`config.mk`:
```
export PLATFORM = asap7
export DESIGN_NAME = tdpram_port_arbiter_flat
export DESIGN_NICKNAME = d
export VERILOG_FILES = /design/src/rtl/tdpram_port_arbiter_if.sv /design/src/rtl/tdpram_port_arbiter.sv /design/src/flat_wrapper.sv
export SDC_FILE = /design/constraint.sdc
export NUM_CORES = 1
export LEC_CHECK = 0
export BUFFER_PORTS_ARGS = -buffer_cell BUFx2_ASAP7_75t_R
export CAP_MARGIN = 20
export CORE_AREA = 1 1 12.8 13
export CORNER = TC
export CTS_BUF_LIST = BUFx2_ASAP7_75t_R
export CTS_CLUSTER_SIZE = 25
export DETAILED_ROUTE_END_ITERATION = 10
export DIE_AREA = 0 0 13.8 14
export GPL_ROUTABILITY_DRIVEN = 0
export PLACE_DENSITY = 0.94
export SLEW_MARGIN = 20
export SYNTH_ARGS = -nofsm -noshare
export SYNTH_HDL_FRONTEND = slang
export SYNTH_SLANG_ARGS = --single-unit
```
`constraint.sdc`:
```
# times in ps, capacitances in fF
create_clock -name clock -period 320 [get_ports clock]
set_input_delay 32 -clock clock [delete_from_list [all_inputs] [get_ports clock]]
set_output_delay 32 -clock clock [all_outputs]
set_load 10 [all_outputs]
```
`src/rtl/tdpram_port_arbiter_if.sv`:
```
// Requester-side bus of the TDPRAM port-A arbiter: packed per-requester
// valid/ready request lanes plus the shared read-response return path.
interface tdpram_port_arbiter_if #(
  parameter int NUM_REQ    = 4,
  parameter int DATA_WIDTH = 32,
  parameter int ADDR_WIDTH = 11
);
  logic [NUM_REQ-1:0]            req_valid;
  logic [NUM_REQ-1:0]            req_ready;
  logic [NUM_REQ-1:0]            req_write;
  logic [NUM_REQ*ADDR_WIDTH-1:0] req_addr;
  logic [NUM_REQ*DATA_WIDTH-1:0] req_wdata;
  logic [NUM_REQ-1:0]            resp_valid;
  logic [DATA_WIDTH-1:0]         resp_data;

  // Requesters drive requests and observe grants/responses.
  modport master (
    output req_valid, req_write, req_addr, req_wdata,
    input  req_ready, resp_valid, resp_data
  );

  // The arbiter consumes requests and returns grants/responses.
  modport slave (
    input  req_valid, req_write, req_addr, req_wdata,
    output req_ready, resp_valid, resp_data
  );
endinterface

```
`src/rtl/tdpram_port_arbiter.sv`:
```
// Round-robin arbiter sharing port A of a single-clock true dual-port RAM
// between NUM_REQ valid/ready requesters. After every reset the whole RAM is
// swept to zero before any request is granted. Read data is routed back to
// the requester that issued the read, one cycle after acceptance.
//
// Optional build macro: TDPRAM_ARB_RESP_REG_EN adds one register stage on
// resp_valid/resp_data (read latency 2, throughput unchanged).
module tdpram_port_arbiter #(
  parameter int NUM_REQ     = 4,
  parameter int DATA_WIDTH  = 32,
  parameter int NUM_ENTRIES = 2048,
  parameter int ADDR_WIDTH  = $clog2(NUM_ENTRIES)
) (
  input  logic                  clock,
  input  logic                  reset,
  tdpram_port_arbiter_if.slave  bus,
  output logic [ADDR_WIDTH-1:0] ram_addr,
  output logic                  ram_we,
  output logic [DATA_WIDTH-1:0] ram_din,
  input  logic [DATA_WIDTH-1:0] ram_dout,
  output logic                  init_done
);

  localparam int                    PTR_W     = (NUM_REQ > 1) ? $clog2(NUM_REQ) : 1;
  localparam logic [PTR_W:0]        NUM_REQ_W = (PTR_W + 1)'(NUM_REQ);
  localparam logic [ADDR_WIDTH-1:0] LAST_ADDR = ADDR_WIDTH'(NUM_ENTRIES - 1);

  typedef enum logic {
    INIT_S = 1'b0,
    ARB_S  = 1'b1
  } state_e;

  state_e                  state_q,    state_d;
  logic [ADDR_WIDTH-1:0]   init_cnt_q, init_cnt_d;
  logic [PTR_W-1:0]        rr_ptr_q,   rr_ptr_d;
  logic                    rd_pend_q,  rd_pend_d;
  // One-hot copy of the grant that issued the outstanding read.
  logic [NUM_REQ-1:0]      rd_owner_q, rd_owner_d;
  // Last address presented to the RAM, held while nobody is granted.
  logic [ADDR_WIDTH-1:0]   ram_addr_q, ram_addr_d;
  // Last returned read word, held between responses.
  logic [DATA_WIDTH-1:0]   resp_data_q, resp_data_d;
  logic [NUM_REQ-1:0]      resp_valid_d;

  logic [NUM_REQ-1:0]      rr_grant;
  logic [NUM_REQ-1:0]      grant;
  logic [PTR_W:0]          cand;
  logic                    found;

  // Round-robin search: first valid requester at or after rr_ptr, wrapping.
  always_comb begin
    rr_grant = '0;
    found    = 1'b0;
    cand     = '0;
    for (int k = 0; k < NUM_REQ; k++) begin
      cand = {1'b0, rr_ptr_q} + (PTR_W + 1)'(k);
      if (cand >= NUM_REQ_W) begin
        cand = cand - NUM_REQ_W;
      end
      for (int i = 0; i < NUM_REQ; i++) begin
        if (!found && (cand == (PTR_W + 1)'(i)) && bus.req_valid[i]) begin
          rr_grant[i] = 1'b1;
          found       = 1'b1;
        end
      end
    end
  end

  // Next-state and RAM port-A drive: zero sweep in INIT, winner's slice in ARB.
  always_comb begin
    state_d    = state_q;
    init_cnt_d = init_cnt_q;
    rr_ptr_d   = rr_ptr_q;
    rd_pend_d  = 1'b0;
    rd_owner_d = rd_owner_q;
    grant      = '0;
    ram_we     = 1'b0;
    ram_addr   = ram_addr_q;
    ram_din    = '0;

    case (state_q)
      INIT_S: begin
        // Write enable follows reset so the RAM is never written while held in reset.
        ram_we     = reset;
        ram_addr   = init_cnt_q;
        init_cnt_d = init_cnt_q + ADDR_WIDTH'(1);
        if (init_cnt_q == LAST_ADDR) begin
          state_d = ARB_S;
        end
      end
      ARB_S: begin
        grant = rr_grant;
        for (int i = 0; i < NUM_REQ; i++) begin
          if (rr_grant[i]) begin
            ram_addr   = bus.req_addr[i*ADDR_WIDTH +: ADDR_WIDTH];
            ram_din    = bus.req_wdata[i*DATA_WIDTH +: DATA_WIDTH];
            ram_we     = bus.req_write[i];
            rd_pend_d  = ~bus.req_write[i];
            rd_owner_d = rr_grant;
            rr_ptr_d   = (i == NUM_REQ - 1) ? '0 : PTR_W'(i + 1);
          end
        end
      end
      default: begin
        state_d = INIT_S;
      end
    endcase

    ram_addr_d = ram_addr;
  end

  // Read response: RAM output is valid the cycle after the read was accepted.
  always_comb begin
    resp_valid_d = rd_pend_q ? rd_owner_q : '0;
    resp_data_d  = rd_pend_q ? ram_dout : resp_data_q;
  end

  // State, sweep counter, pointer, pending read and held address/data.
  always_ff @(posedge clock or negedge reset) begin
    if (!reset) begin
      state_q     <= INIT_S;
      init_cnt_q  <= '0;
      rr_ptr_q    <= '0;
      rd_pend_q   <= 1'b0;
      rd_owner_q  <= '0;
      ram_addr_q  <= '0;
      resp_data_q <= '0;
    end else begin
      state_q     <= state_d;
      init_cnt_q  <= init_cnt_d;
      rr_ptr_q    <= rr_ptr_d;
      rd_pend_q   <= rd_pend_d;
      rd_owner_q  <= rd_owner_d;
      ram_addr_q  <= ram_addr_d;
      resp_data_q <= resp_data_d;
    end
  end

  assign bus.req_ready = grant;
  assign init_done     = (state_q == ARB_S);

`ifdef TDPRAM_ARB_RESP_REG_EN
  logic [NUM_REQ-1:0]    resp_valid_out_q;
  logic [DATA_WIDTH-1:0] resp_data_out_q;

  // Extra retiming stage on the response path.
  always_ff @(posedge clock or negedge reset) begin
    if (!reset) begin
      resp_valid_out_q <= '0;
      resp_data_out_q  <= '0;
    end else begin
      resp_valid_out_q <= resp_valid_d;
      resp_data_out_q  <= resp_data_d;
    end
  end

  assign bus.resp_valid = resp_valid_out_q;
  assign bus.resp_data  = resp_data_out_q;
`else
  assign bus.resp_valid = resp_valid_d;
  assign bus.resp_data  = resp_data_d;
`endif

endmodule
```
`src/flat_wrapper.sv`:
```
// flat-port wrapper written by rule: the top's interface ports become plain ports
module tdpram_port_arbiter_flat 
#(
  parameter int NUM_REQ     = 4,
  parameter int DATA_WIDTH  = 32,
  parameter int NUM_ENTRIES = 2048,
  parameter int ADDR_WIDTH  = $clog2(NUM_ENTRIES)
)
  (clock, reset, ram_addr, ram_we, ram_din, ram_dout, init_done, bus_req_valid, bus_req_write, bus_req_addr, bus_req_wdata, bus_req_ready, bus_resp_valid, bus_resp_data);
  tdpram_port_arbiter_if #(.NUM_REQ(NUM_REQ), .DATA_WIDTH(DATA_WIDTH), .ADDR_WIDTH(ADDR_WIDTH)) bus_i ();
  input  logic clock;
  input  logic reset;
  output logic [ADDR_WIDTH-1:0] ram_addr;
  output logic ram_we;
  output logic [DATA_WIDTH-1:0] ram_din;
  input  logic [DATA_WIDTH-1:0] ram_dout;
  output logic init_done;
  input wire logic [$bits(bus_i.req_valid)-1:0] bus_req_valid;
  input wire logic [$bits(bus_i.req_write)-1:0] bus_req_write;
  input wire logic [$bits(bus_i.req_addr)-1:0] bus_req_addr;
  input wire logic [$bits(bus_i.req_wdata)-1:0] bus_req_wdata;
  output wire logic [$bits(bus_i.req_ready)-1:0] bus_req_ready;
  output wire logic [$bits(bus_i.resp_valid)-1:0] bus_resp_valid;
  output wire logic [$bits(bus_i.resp_data)-1:0] bus_resp_data;
  assign bus_i.req_valid = bus_req_valid;
  assign bus_i.req_write = bus_req_write;
  assign bus_i.req_addr = bus_req_addr;
  assign bus_i.req_wdata = bus_req_wdata;
  assign bus_req_ready = bus_i.req_ready;
  assign bus_resp_valid = bus_i.resp_valid;
  assign bus_resp_data = bus_i.resp_data;
  tdpram_port_arbiter #(.NUM_REQ(NUM_REQ), .DATA_WIDTH(DATA_WIDTH), .NUM_ENTRIES(NUM_ENTRIES), .ADDR_WIDTH(ADDR_WIDTH)) u_core (.clock(clock), .reset(reset), .bus(bus_i), .ram_addr(ram_addr), .ram_we(ram_we), .ram_din(ram_din), .ram_dout(ram_dout), .init_done(init_done));
endmodule
```
# --- Yosys cells after proc, flatten, opt, wreduce, memory -nomap -nowiden ---
# Cells that the tools add are included.
classes:
  n_reduce_logical: 52
  magnitude_cmp: 4
  addsub: 8
  n_mux: 67
  n_bitwise: 5
  eq_ne: 13
ops:
  columns: ["cell", "n"]
  rows:
  - ["32-bit two-way mux", 6]
  - ["11-bit two-way mux", 4]
  - ["1-bit two-way mux", 41]
  - ["1-bit logical AND", 31]
  - ["3-bit by 2-bit equality test with 1-bit output (second input constant)", 8]
  - ["4-bit two-way mux", 6]
  - ["11-bit case mux with 2 select lines", 1]
  - ["1-bit zero test", 15]
  - ["3-bit by 1-bit equality test with 1-bit output (second input constant)", 4]
  - ["3-bit zero test", 4]
  - ["3-bit two-way mux", 4]
  - ["11-bit by 1-bit adder with 11-bit output (second input constant)", 1]
  - ["11-bit equality test (second input constant)", 1]
  - ["3-bit greater-or-equal comparator (second input constant)", 3]
  - ["3-bit subtractor (second input constant)", 3]
  - ["2-bit two-way mux", 4]
  - ["2-bit by 2-bit adder with 3-bit output (second input constant)", 2]
  - ["1-bit inverter", 5]
  - ["4-bit nonzero test", 1]
  - ["2-bit by 1-bit adder with 3-bit output (second input constant)", 1]
  - ["2-bit by 3-bit greater-or-equal comparator with 1-bit output (second input constant)", 1]
  - ["2-bit by 3-bit subtractor with 3-bit output (second input constant)", 1]
  - ["1-bit case mux with 2 select lines", 1]
  - ["2-bit AND reduction", 1]
word_totals:
  register_bits: 62
  elab_cells: 156
  in_bits: 214
  output_inout_bits: 85

# --- Logic depth before layout (Yosys ltp) ---
# Gate-level depths: netlist of run 1.
logic_depth:
  word_depth: 67
  depth_mapped: 7

# --- Worst setup path after synthesis of run 1 ---
# OpenSTA, ideal clock, no wires.
synth_path:
  path_type: "reg2reg"
  startpoint: "register u_core.rr_ptr_q[1]"
  endpoint: "register u_core.ram_addr_q[3]"
  setup_time_ps: 37.5
  stages_incl_launch_ff: 8
  required_ps: 282.5
  path_buffers: 1
  path_slack_ps: -43.2
  t_arrival_ps: 325.8
  path_cell_list: "DFFASRHQNx1 BUFx3 AO21x1 AOI221x1 NAND2x1 INVx1 AO22x1 AO21x1"
synth_between:
  elab_chain_len: 67
synth_rtl:
  columns: ["element", "line_no", "text"]
  rows:
  - ["start, declared", "tdpram_port_arbiter.sv:35", "logic [PTR_W-1:0] rr_ptr_q, rr_ptr_d;"]
  - ["start signal, assigned", "tdpram_port_arbiter.sv:131", "rr_ptr_q <= rr_ptr_d;"]
  - ["2-bit by 3-bit subtractor with 3-bit output / 2-bit by 3-bit greater-or-equal comparator with 1-bit output (equally long branches)", "tdpram_port_arbiter.sv:58, tdpram_port_arbiter.sv:57", null]
  - ["3-bit two-way mux", "tdpram_port_arbiter.sv:57", "if (cand >= NUM_REQ_W) begin"]
  - ["3-bit zero test", "tdpram_port_arbiter.sv:61", "if (!found && (cand == (PTR_W + 1)'(i)) && bus.req_valid[i]) begin"]
  - ["1-bit logical AND", "tdpram_port_arbiter.sv:61", null]
  - ["1-bit two-way mux", "tdpram_port_arbiter.sv:61", null]
  - ["1-bit zero test", "tdpram_port_arbiter.sv:61", null]
  - ["1-bit logical AND (2 in series)", "tdpram_port_arbiter.sv:61", null]
  - ["1-bit two-way mux", "tdpram_port_arbiter.sv:61", null]
  - ["[... 49 more ...]", null, null]
  - ["1-bit logical AND (2 in series)", "tdpram_port_arbiter.sv:61", null]
  - ["1-bit two-way mux", "tdpram_port_arbiter.sv:61", null]
  - ["1-bit zero test", "tdpram_port_arbiter.sv:61", null]
  - ["1-bit logical AND (2 in series)", "tdpram_port_arbiter.sv:61", null]
  - ["1-bit two-way mux", "tdpram_port_arbiter.sv:61", null]
  - ["11-bit two-way mux *", "tdpram_port_arbiter.sv:94", "if (rr_grant[i]) begin"]
  - ["11-bit case mux with 2 select lines *", "tdpram_port_arbiter.sv:81", "case (state_q)"]
  - ["via ram_addr[3]", "flat_wrapper.sv:13", "output logic [ADDR_WIDTH-1:0] ram_addr;"]
  - ["end signal, assigned", "tdpram_port_arbiter.sv:134", "ram_addr_q <= ram_addr_d;"]
  - ["end, declared", "tdpram_port_arbiter.sv:40", "logic [ADDR_WIDTH-1:0] ram_addr_q, ram_addr_d;"]
# The timed path passes the listed nets; every way through them passes the cells marked *.
# A chain may end at the register's enable or synchronous reset.

# --- Worst setup path in the final report of run 1 ---
layout_path:
  startpoint: "register u_core.rr_ptr_q[0]"
  endpoint: "output ram_din[8]"
layout_between:
  elab_chain_len: 67
layout_rtl:
  columns: ["element", "line_no", "text"]
  rows:
  - ["2-bit by 3-bit subtractor with 3-bit output / 2-bit by 3-bit greater-or-equal comparator with 1-bit output (equally long branches)", "tdpram_port_arbiter.sv:58, tdpram_port_arbiter.sv:57", null]
  - ["3-bit two-way mux", "tdpram_port_arbiter.sv:57", null]
  - ["3-bit zero test", "tdpram_port_arbiter.sv:61", null]
  - ["1-bit logical AND", "tdpram_port_arbiter.sv:61", null]
  - ["1-bit two-way mux", "tdpram_port_arbiter.sv:61", null]
  - ["1-bit zero test", "tdpram_port_arbiter.sv:61", null]
  - ["1-bit logical AND (2 in series)", "tdpram_port_arbiter.sv:61", null]
  - ["1-bit two-way mux", "tdpram_port_arbiter.sv:61", null]
  - ["[... 48 more ...]", null, null]
  - ["1-bit zero test", "tdpram_port_arbiter.sv:61", null]
  - ["1-bit logical AND (2 in series)", "tdpram_port_arbiter.sv:61", null]
  - ["1-bit two-way mux", "tdpram_port_arbiter.sv:61", null]
  - ["1-bit zero test", "tdpram_port_arbiter.sv:61", null]
  - ["1-bit logical AND (2 in series)", "tdpram_port_arbiter.sv:61", null]
  - ["1-bit two-way mux", "tdpram_port_arbiter.sv:61", null]
  - ["32-bit two-way mux *", "tdpram_port_arbiter.sv:94", null]
  - ["32-bit two-way mux *", "tdpram_port_arbiter.sv:81", null]
  - ["end, declared", "flat_wrapper.sv:15", "output logic [DATA_WIDTH-1:0] ram_din;"]
# Mark *: on every way between the ends. The rest lies on a longest branch, timed or not.

==> out/summary.txt, run 1 <==
Status - finished, violations left
Violated checks - setup timing
Fmax - 2480 MHz
Seq/Total Area, Yosys - 0.370
DRT Pass-1 Iters - 4
Setup TNS Final - -3557 ps
Total GRT Usage - 0.137
H-tree levels - 3
Tmin final - 403 ps
Synth top area share - 0.370
CP Max Fanout - 17
Worst clock skew - 7.11 ps
CP max-delay cell - DFFASRHQNx1
Max transition margin - 0.412
Design Area, Final - 105 sq um
Hold_ws - 7.75 ps
Chip Width - 13.8 um
Hold crit path type - input pin to flop
Setup crit start kind - flop
PwrDens - 3880 nW/um^2
P&R area growth vs syn - 65.0%
Async set or reset register ratio after synthesis - 1.00
Initial DRC Count - 194
Clk sink count - 62
LEAKAGE - 0.108 uW
Die area - 193 sq um
Placed cell area - 91.4 sq um
Worst EP required - 288 ps
Max-cap violations - 0
Root Buffer - BUFx2
Largest buffer count on any clock path - 2
CTS Buf Count - 9
DP Cell Count - 877
Post-synth top area cell - DFFASRHQNx1
Synth warn - 1
Final Hold Viols - 0
Final net count - 1108
Via Count - 7073
Crit-path cells - BUFx6f -> AOI21x1 -> AOI211x1 -> BUFx6f -> BUFx12f -> AO222x2 -> OA21x2 -> BUFx6f
Pin count of the biggest net entering global routing - 66
Number of global-route vias before repair - 6555
Clk slew on worst S/H paths - 39 ps
WS Path Type - flop to primary output
Top delay family on crit path - compound AO/OA/AOI/OAI gates
Dominant synthesized flop cell - DFFASRHQNx1
Share of cells above drive strength 1 - 0.684
DPL Wire Length - 1620 um
# diodes - 0
Crit path buffers/inverters - 4
Post-route insts no fill - 987
Die height - 14 um
Avg Inst Size Synth - 0.146 sq um
CP arrival - 371 ps
Gate Count Post-Synth - 434
DRC viols - 0
Initial core utilization - 0.454
Final setup viols - 47
Worst skew pair latency - 65 ps
Core ar. - 140 sq um
CTS tree - done
Worst Slack Setup Final - -83.3 ps
Buffers on Ports - 298
Worst vdd ir - 1.94 mV
Drt wl/cell - 2.35 um
Final count of pins violating max slew - 0
Vias per inst - 7.17
Highest cell delay on the worst timing path - 85 ps
Filler cells - 614
RSZ-0062 raised after global routing - yes
Synthesized area - 63.5 sq um
Most used cell, CP - BUFx6f
Cell variety after synth - 33
Seq cells post-synth - 62
Register area - 23.5 sq um
DRT Wirelength - 2320 um
Number of antenna-violating nets in the routed design - 0
Top cells by area, synth - DFFASRHQNx1 (37%), OA21x2 (13%), AO222x2 (8.8%)
CP endpoint kind - primary output
Io pins - 299
Overall power - 406 uW
Multi-input logic area - 36.3 sq um
First-pass GRT wire length - 3350 um
Core Rows - 44
GRT overflow - 0
Final cycle utilization of the critical path - 1.26
Tightest Pin Transition - 188 ps
power by group:
group,leakage (uW),switching [uW],total [uW],internal (uW)
clock network,0.00133,94.2,133,38.9
logic,0.0969,58.1,137,79.0
registers,0.00948,0.156,136,136
total,0.108,152,406,254
what timing repair did:
item | CTS | global route
endpoints found under the hold margin | 35 | 26
gates resized for setup | 169 | 13
setup endpoints to repair | 49 | 68
setup buffers | 13 | 3
cloned | 7 | 1
pin swaps | 24 | 13
hold buffers | 46 | 26
registers in the layout, summed over array words and instances, names as in the netlist:
signal,flops
u_core.rd_pend_q,1
u_core.resp_data_q,32
u_core.rd_owner_q,4
u_core.init_cnt_q,11
u_core.rr_ptr_q,2
u_core.init_done,1
u_core.ram_addr_q,11
metal layers:
layer  global-route usage  up-vias  routed length (um)
M1                      -     2504                   -
M2                  0.261     3645                 652
M3                  0.277      758                1120
M4                 0.0825      166                 396
M5                 0.0530        0                 156
M6                      0        0                   0
M7                      0        -                   0
through the flow:
stage	setup slack [ps]	utilization
2_1_floorplan	-3.08	-
3_3_place_gp	-8.73	0.654
4_1_cts	-80.9	0.731
3_5_place_dp	-11.7	0.654
6_report	-83.3	0.749
5_1_grt	-94.1	0.749
Yosys cell counts, types with 2 or more instances:
cell type,instances
OA21x2,80
DFFASRHQNx1,62
AND3x1,40
NAND2x1,39
BUFx2,36
AO222x2,32
INVx1,21
NOR2x1,16
AO211x2,12
AO221x1,11
OA211x2,11
OAI21x1,10
AO21x1,9
AOI22x1,9
OR3x1,8
XNOR2x2,7
AND2x2,6
BUFx3,4
OAI22x1,3
OR2x2,3
AND4x1,2
OR5x1,2
cell type report:
class / count / area share
tap: 88 / 0.0245
multi-input combinational: 309 / 0.346
timing repair buffer: 429 / 0.357
inverter: 21 / 0.00974
tie: 62 / 0.0259
clock inverter: 7 / 0.00584
sequential: 62 / 0.224
clock buffer: 9 / 0.00626
path summary, 6_finish.rpt:
check / cells past startpoint / from / to / slack (ps)
min: 3 / ram_dout[2] / u_core.resp_data_q[2] / 8
min in group asynchronous: 2 / reset / u_core.init_cnt_q[5] / 16
max: 8 / u_core.rr_ptr_q[0] / ram_din[8] / -83
max in group asynchronous: 2 / reset / u_core.resp_data_q[24] / 255
min reg2reg: 1 / u_core.resp_data_q[3] / u_core.resp_data_q[3] / 53
max reg2reg: 9 / u_core.rr_ptr_q[0] / u_core.rd_owner_q[0] / 8
cells by family (layout without fill, tap and decap cells):
logic type | Yosys count | after routing | synth area share
and+or+nand+nor | 119 | 119 | 0.168
other | 1 | 62 | 0.000689
buffers and inverters | 62 | 466 | 0.0631
AOI/OAI and AO/OA | 183 | 183 | 0.381
DFF | 62 | 62 | 0.370
xor gates and xnor gates | 7 | 7 | 0.0177
tightest hold or removal path, stage by stage:
cell and delay [ps]:
BUFx2 16, BUFx2 18, OA21x2 24
cells in the final DEF (no fill, tap or decap), types with 6 or more instances in the layout:
| cell | synthesis | layout |
|---|---|---|
| AO211x2 | 12 | 12 |
| BUFx3 | 4 | 41 |
| NAND2x1 | 39 | 38 |
| INVx1 | 21 | 16 |
| DFFASRHQNx1 | 62 | 62 |
| BUFx2 | 36 | 328 |
| AND2x2 | 6 | 6 |
| OA211x2 | 11 | 11 |
| AO21x1 | 9 | 8 |
| OR3x1 | 8 | 8 |
| OAI21x1 | 10 | 10 |
| AND3x1 | 40 | 40 |
| AO222x2 | 32 | 32 |
| NOR2x1 | 16 | 16 |
| BUFx6f | 0 | 61 |
| XNOR2x2 | 7 | 7 |
| OA21x2 | 80 | 80 |
| TIEHIx1 | 1 | 62 |
| AOI22x1 | 9 | 9 |
| AO221x2 | 0 | 8 |
Note: power is estimated with default switching activity, not from simulation.
==> run 2: changes to the inputs <==
- CORE_AREA: 1 1 12.8 13 -> 1 1 12.4 12.6
- DIE_AREA: 0 0 13.8 14 -> 0 0 13.4 13.6
- PLACE_DENSITY: 0.94 -> 0.95
- RECOVER_POWER: unset -> 25
- clock period: 320 -> 490 ps (I/O delays scaled with it)
==> run 2 against run 1 <==
  * Clock skew is 1.4 ps lower
  * Critical path depth is 1 lower
  * Global-route usage is 0.65 points lower
  * The flow now finishes without violations
  * Clock power is 36% lower
==> out/summary.txt, run 2 (same netlist as run 1, synthesis figures left out) <==
WS Path Type - flop to primary output
DRT Wirelength - 2050 um
Max FFs per register - 32
Highest cell delay on the worst timing path - 66 ps
Via Count - 6433
DPL Wire Length - 1660 um
Number of antenna-violating nets in the routed design - 0
Vias per inst - 7.14
CP endpoint kind - primary output
Initial core utilization - 0.494
CTS tree - done
# diodes - 0
CTS Buf Count - 9
R2r endpoint - u_core.ram_addr_q[0]
Worst clock skew - 5.68 ps
Setup TNS Final - 0 ps
Fmax - 2150 MHz
R2R depth - 6
Comb pwr share - 0.300
Setup crit start kind - flop
Design Area, Final - 92.5 sq um
Crit path buffers/inverters - 3
LEAKAGE - 0.0808 uW
Final count of pins violating max slew - 0
Die height - 13.6 um
Die area - 182 sq um
Pin count of the biggest net entering global routing - 56
Biggest register - u_core.resp_data_q
CP max-delay cell - DFFASRHQNx1
Top delay family on crit path - buffers and inverters
Worst vdd ir - 1.10 mV
Tmin final - 465 ps
Core ar. - 129 sq um
FF-to-FF Start - u_core.rr_ptr_q[0]
Max-cap violations - 0
GRT overflow - 0
Hold path startpoint - ram_dout[4]
Final setup viols - 0
Most frequent cells in the layout - BUFx2 (339), OA21x2 (80), DFFASRHQNx1 (62), TIEHIx1 (62), AND3x1 (40)
R2R setup slack - 181 ps
First-pass GRT wire length - 3000 um
Worst EP required - 441 ps
Number of global-route vias before repair - 6150
Clk sink count - 62
WHS Endpoint - u_core.resp_data_q[4]
M2 Wirelength - 594 um
M3 WL - 968 um
DRC viols - 0
Worst skew pair latency - 65 ps
Crit-path cells - BUFx6f -> AO211x2 -> NAND3x1 -> BUFx3 -> AND3x1 -> OA21x2 -> BUFx2
Tightest Pin Transition - 234 ps
P&R area growth vs syn - 45.6%
DRT Pass-1 Iters - 4
Worst Slack Setup Final - 25.4 ps
Internal power - 154 uW
Largest buffer count on any clock path - 2
Core Rows - 42
Clk slew on worst S/H paths - 35 ps
Final net count - 1026
Hold crit path type - input pin to flop
Max transition margin - 0.268
RSZ-0062 raised after global routing - no
Crit path launch - u_core.rr_ptr_q[1]
CP Max Fanout - 32
Sequential power share - 0.359
Root Buffer - BUFx2
Placed cell area - 88.5 sq um
Chip Width - 13.4 um
Share of cells above drive strength 1 - 0.635
Biggest regs - u_core.resp_data_q (32), u_core.init_cnt_q (11), u_core.ram_addr_q (11)
Drt wl/cell - 2.28 um
PwrDens - 2680 nW/um^2
Final Hold Viols - 0
Total GRT Usage - 0.131
Filler cells - 584
Final cycle utilization of the critical path - 0.948
Buffers on Ports - 298
Most common cell after layout, fill and taps aside - BUFx2
Io pins - 299
Initial DRC Count - 141
Net Sw Power - 93.5 uW
Routed wl M4 - 328 um
CP arrival - 416 ps
Clock share of power - 0.341
Setup WS pre-CTS - 81.1 ps
H-tree levels - 3
Hold Crit Depth - 2
Status - finished clean
Sw Ratio - 0.378
==> run 2: area by class of cell <==
cell class	count	area (sq um)	share of cell area
multi-input combinational	309	36.0	0.389
timing repair buffer	347	25.7	0.277
sequential	62	23.5	0.254
tie	62	2.71	0.0293
tap	84	2.45	0.0265
inverter	21	0.933	0.0101
clock buffer	9	0.656	0.00709
clock inverter	7	0.598	0.00646
==> run 2: worst max-delay path by stage <==
stage | endpoint | depth (start not counted)
CTS | ram_din[21] | 6
global route | ram_din[29] | 7
finish | ram_din[23] | 7
floorplan | ram_addr[3] | 7
global placement | ram_addr[1] | 6
detailed placement | ram_din[21] | 6
==> run 2: timing repair <==
| action | CTS | global route |
|---|---|---|
| hold endpoints to repair | 18 | 18 |
| setup buffers | 0 | 5 |
| resized for setup | 0 | 1 |
| hold buffers | 13 | 18 |
| setup endpoints to repair | 0 | 43 |
==> run 2: power groups by stage <==
stage	registers [uW]	logic (uW)	clock network, uW
after floorplan	92.2	34.1	0
after global placement	92.2	68.1	0
after detailed placement	92.2	69.2	0
after CTS	88.9	71.0	85.6
after global routing	88.8	77.2	90.8
final	88.9	74.3	84.5
==> run 2: per-layer routing <==
layer,part of all wire,global-route usage
M5,0.078,0.0599
M4,0.16,0.0798
M2,0.29,0.241
M6,0,0
M3,0.47,0.263
M7,0,0
==> run 2: per-stage QoR <==
step           instances  total power (uW)  utilization  hold slack [ps]
2_1_floorplan        495               126            -             27.8
3_3_place_gp         849               160        0.688             52.4
3_5_place_dp         849               161        0.688             52.4
4_1_cts              878               245        0.705           0.0495
5_1_grt              901               257        0.719           -0.525
6_report             901               248        0.719             5.14
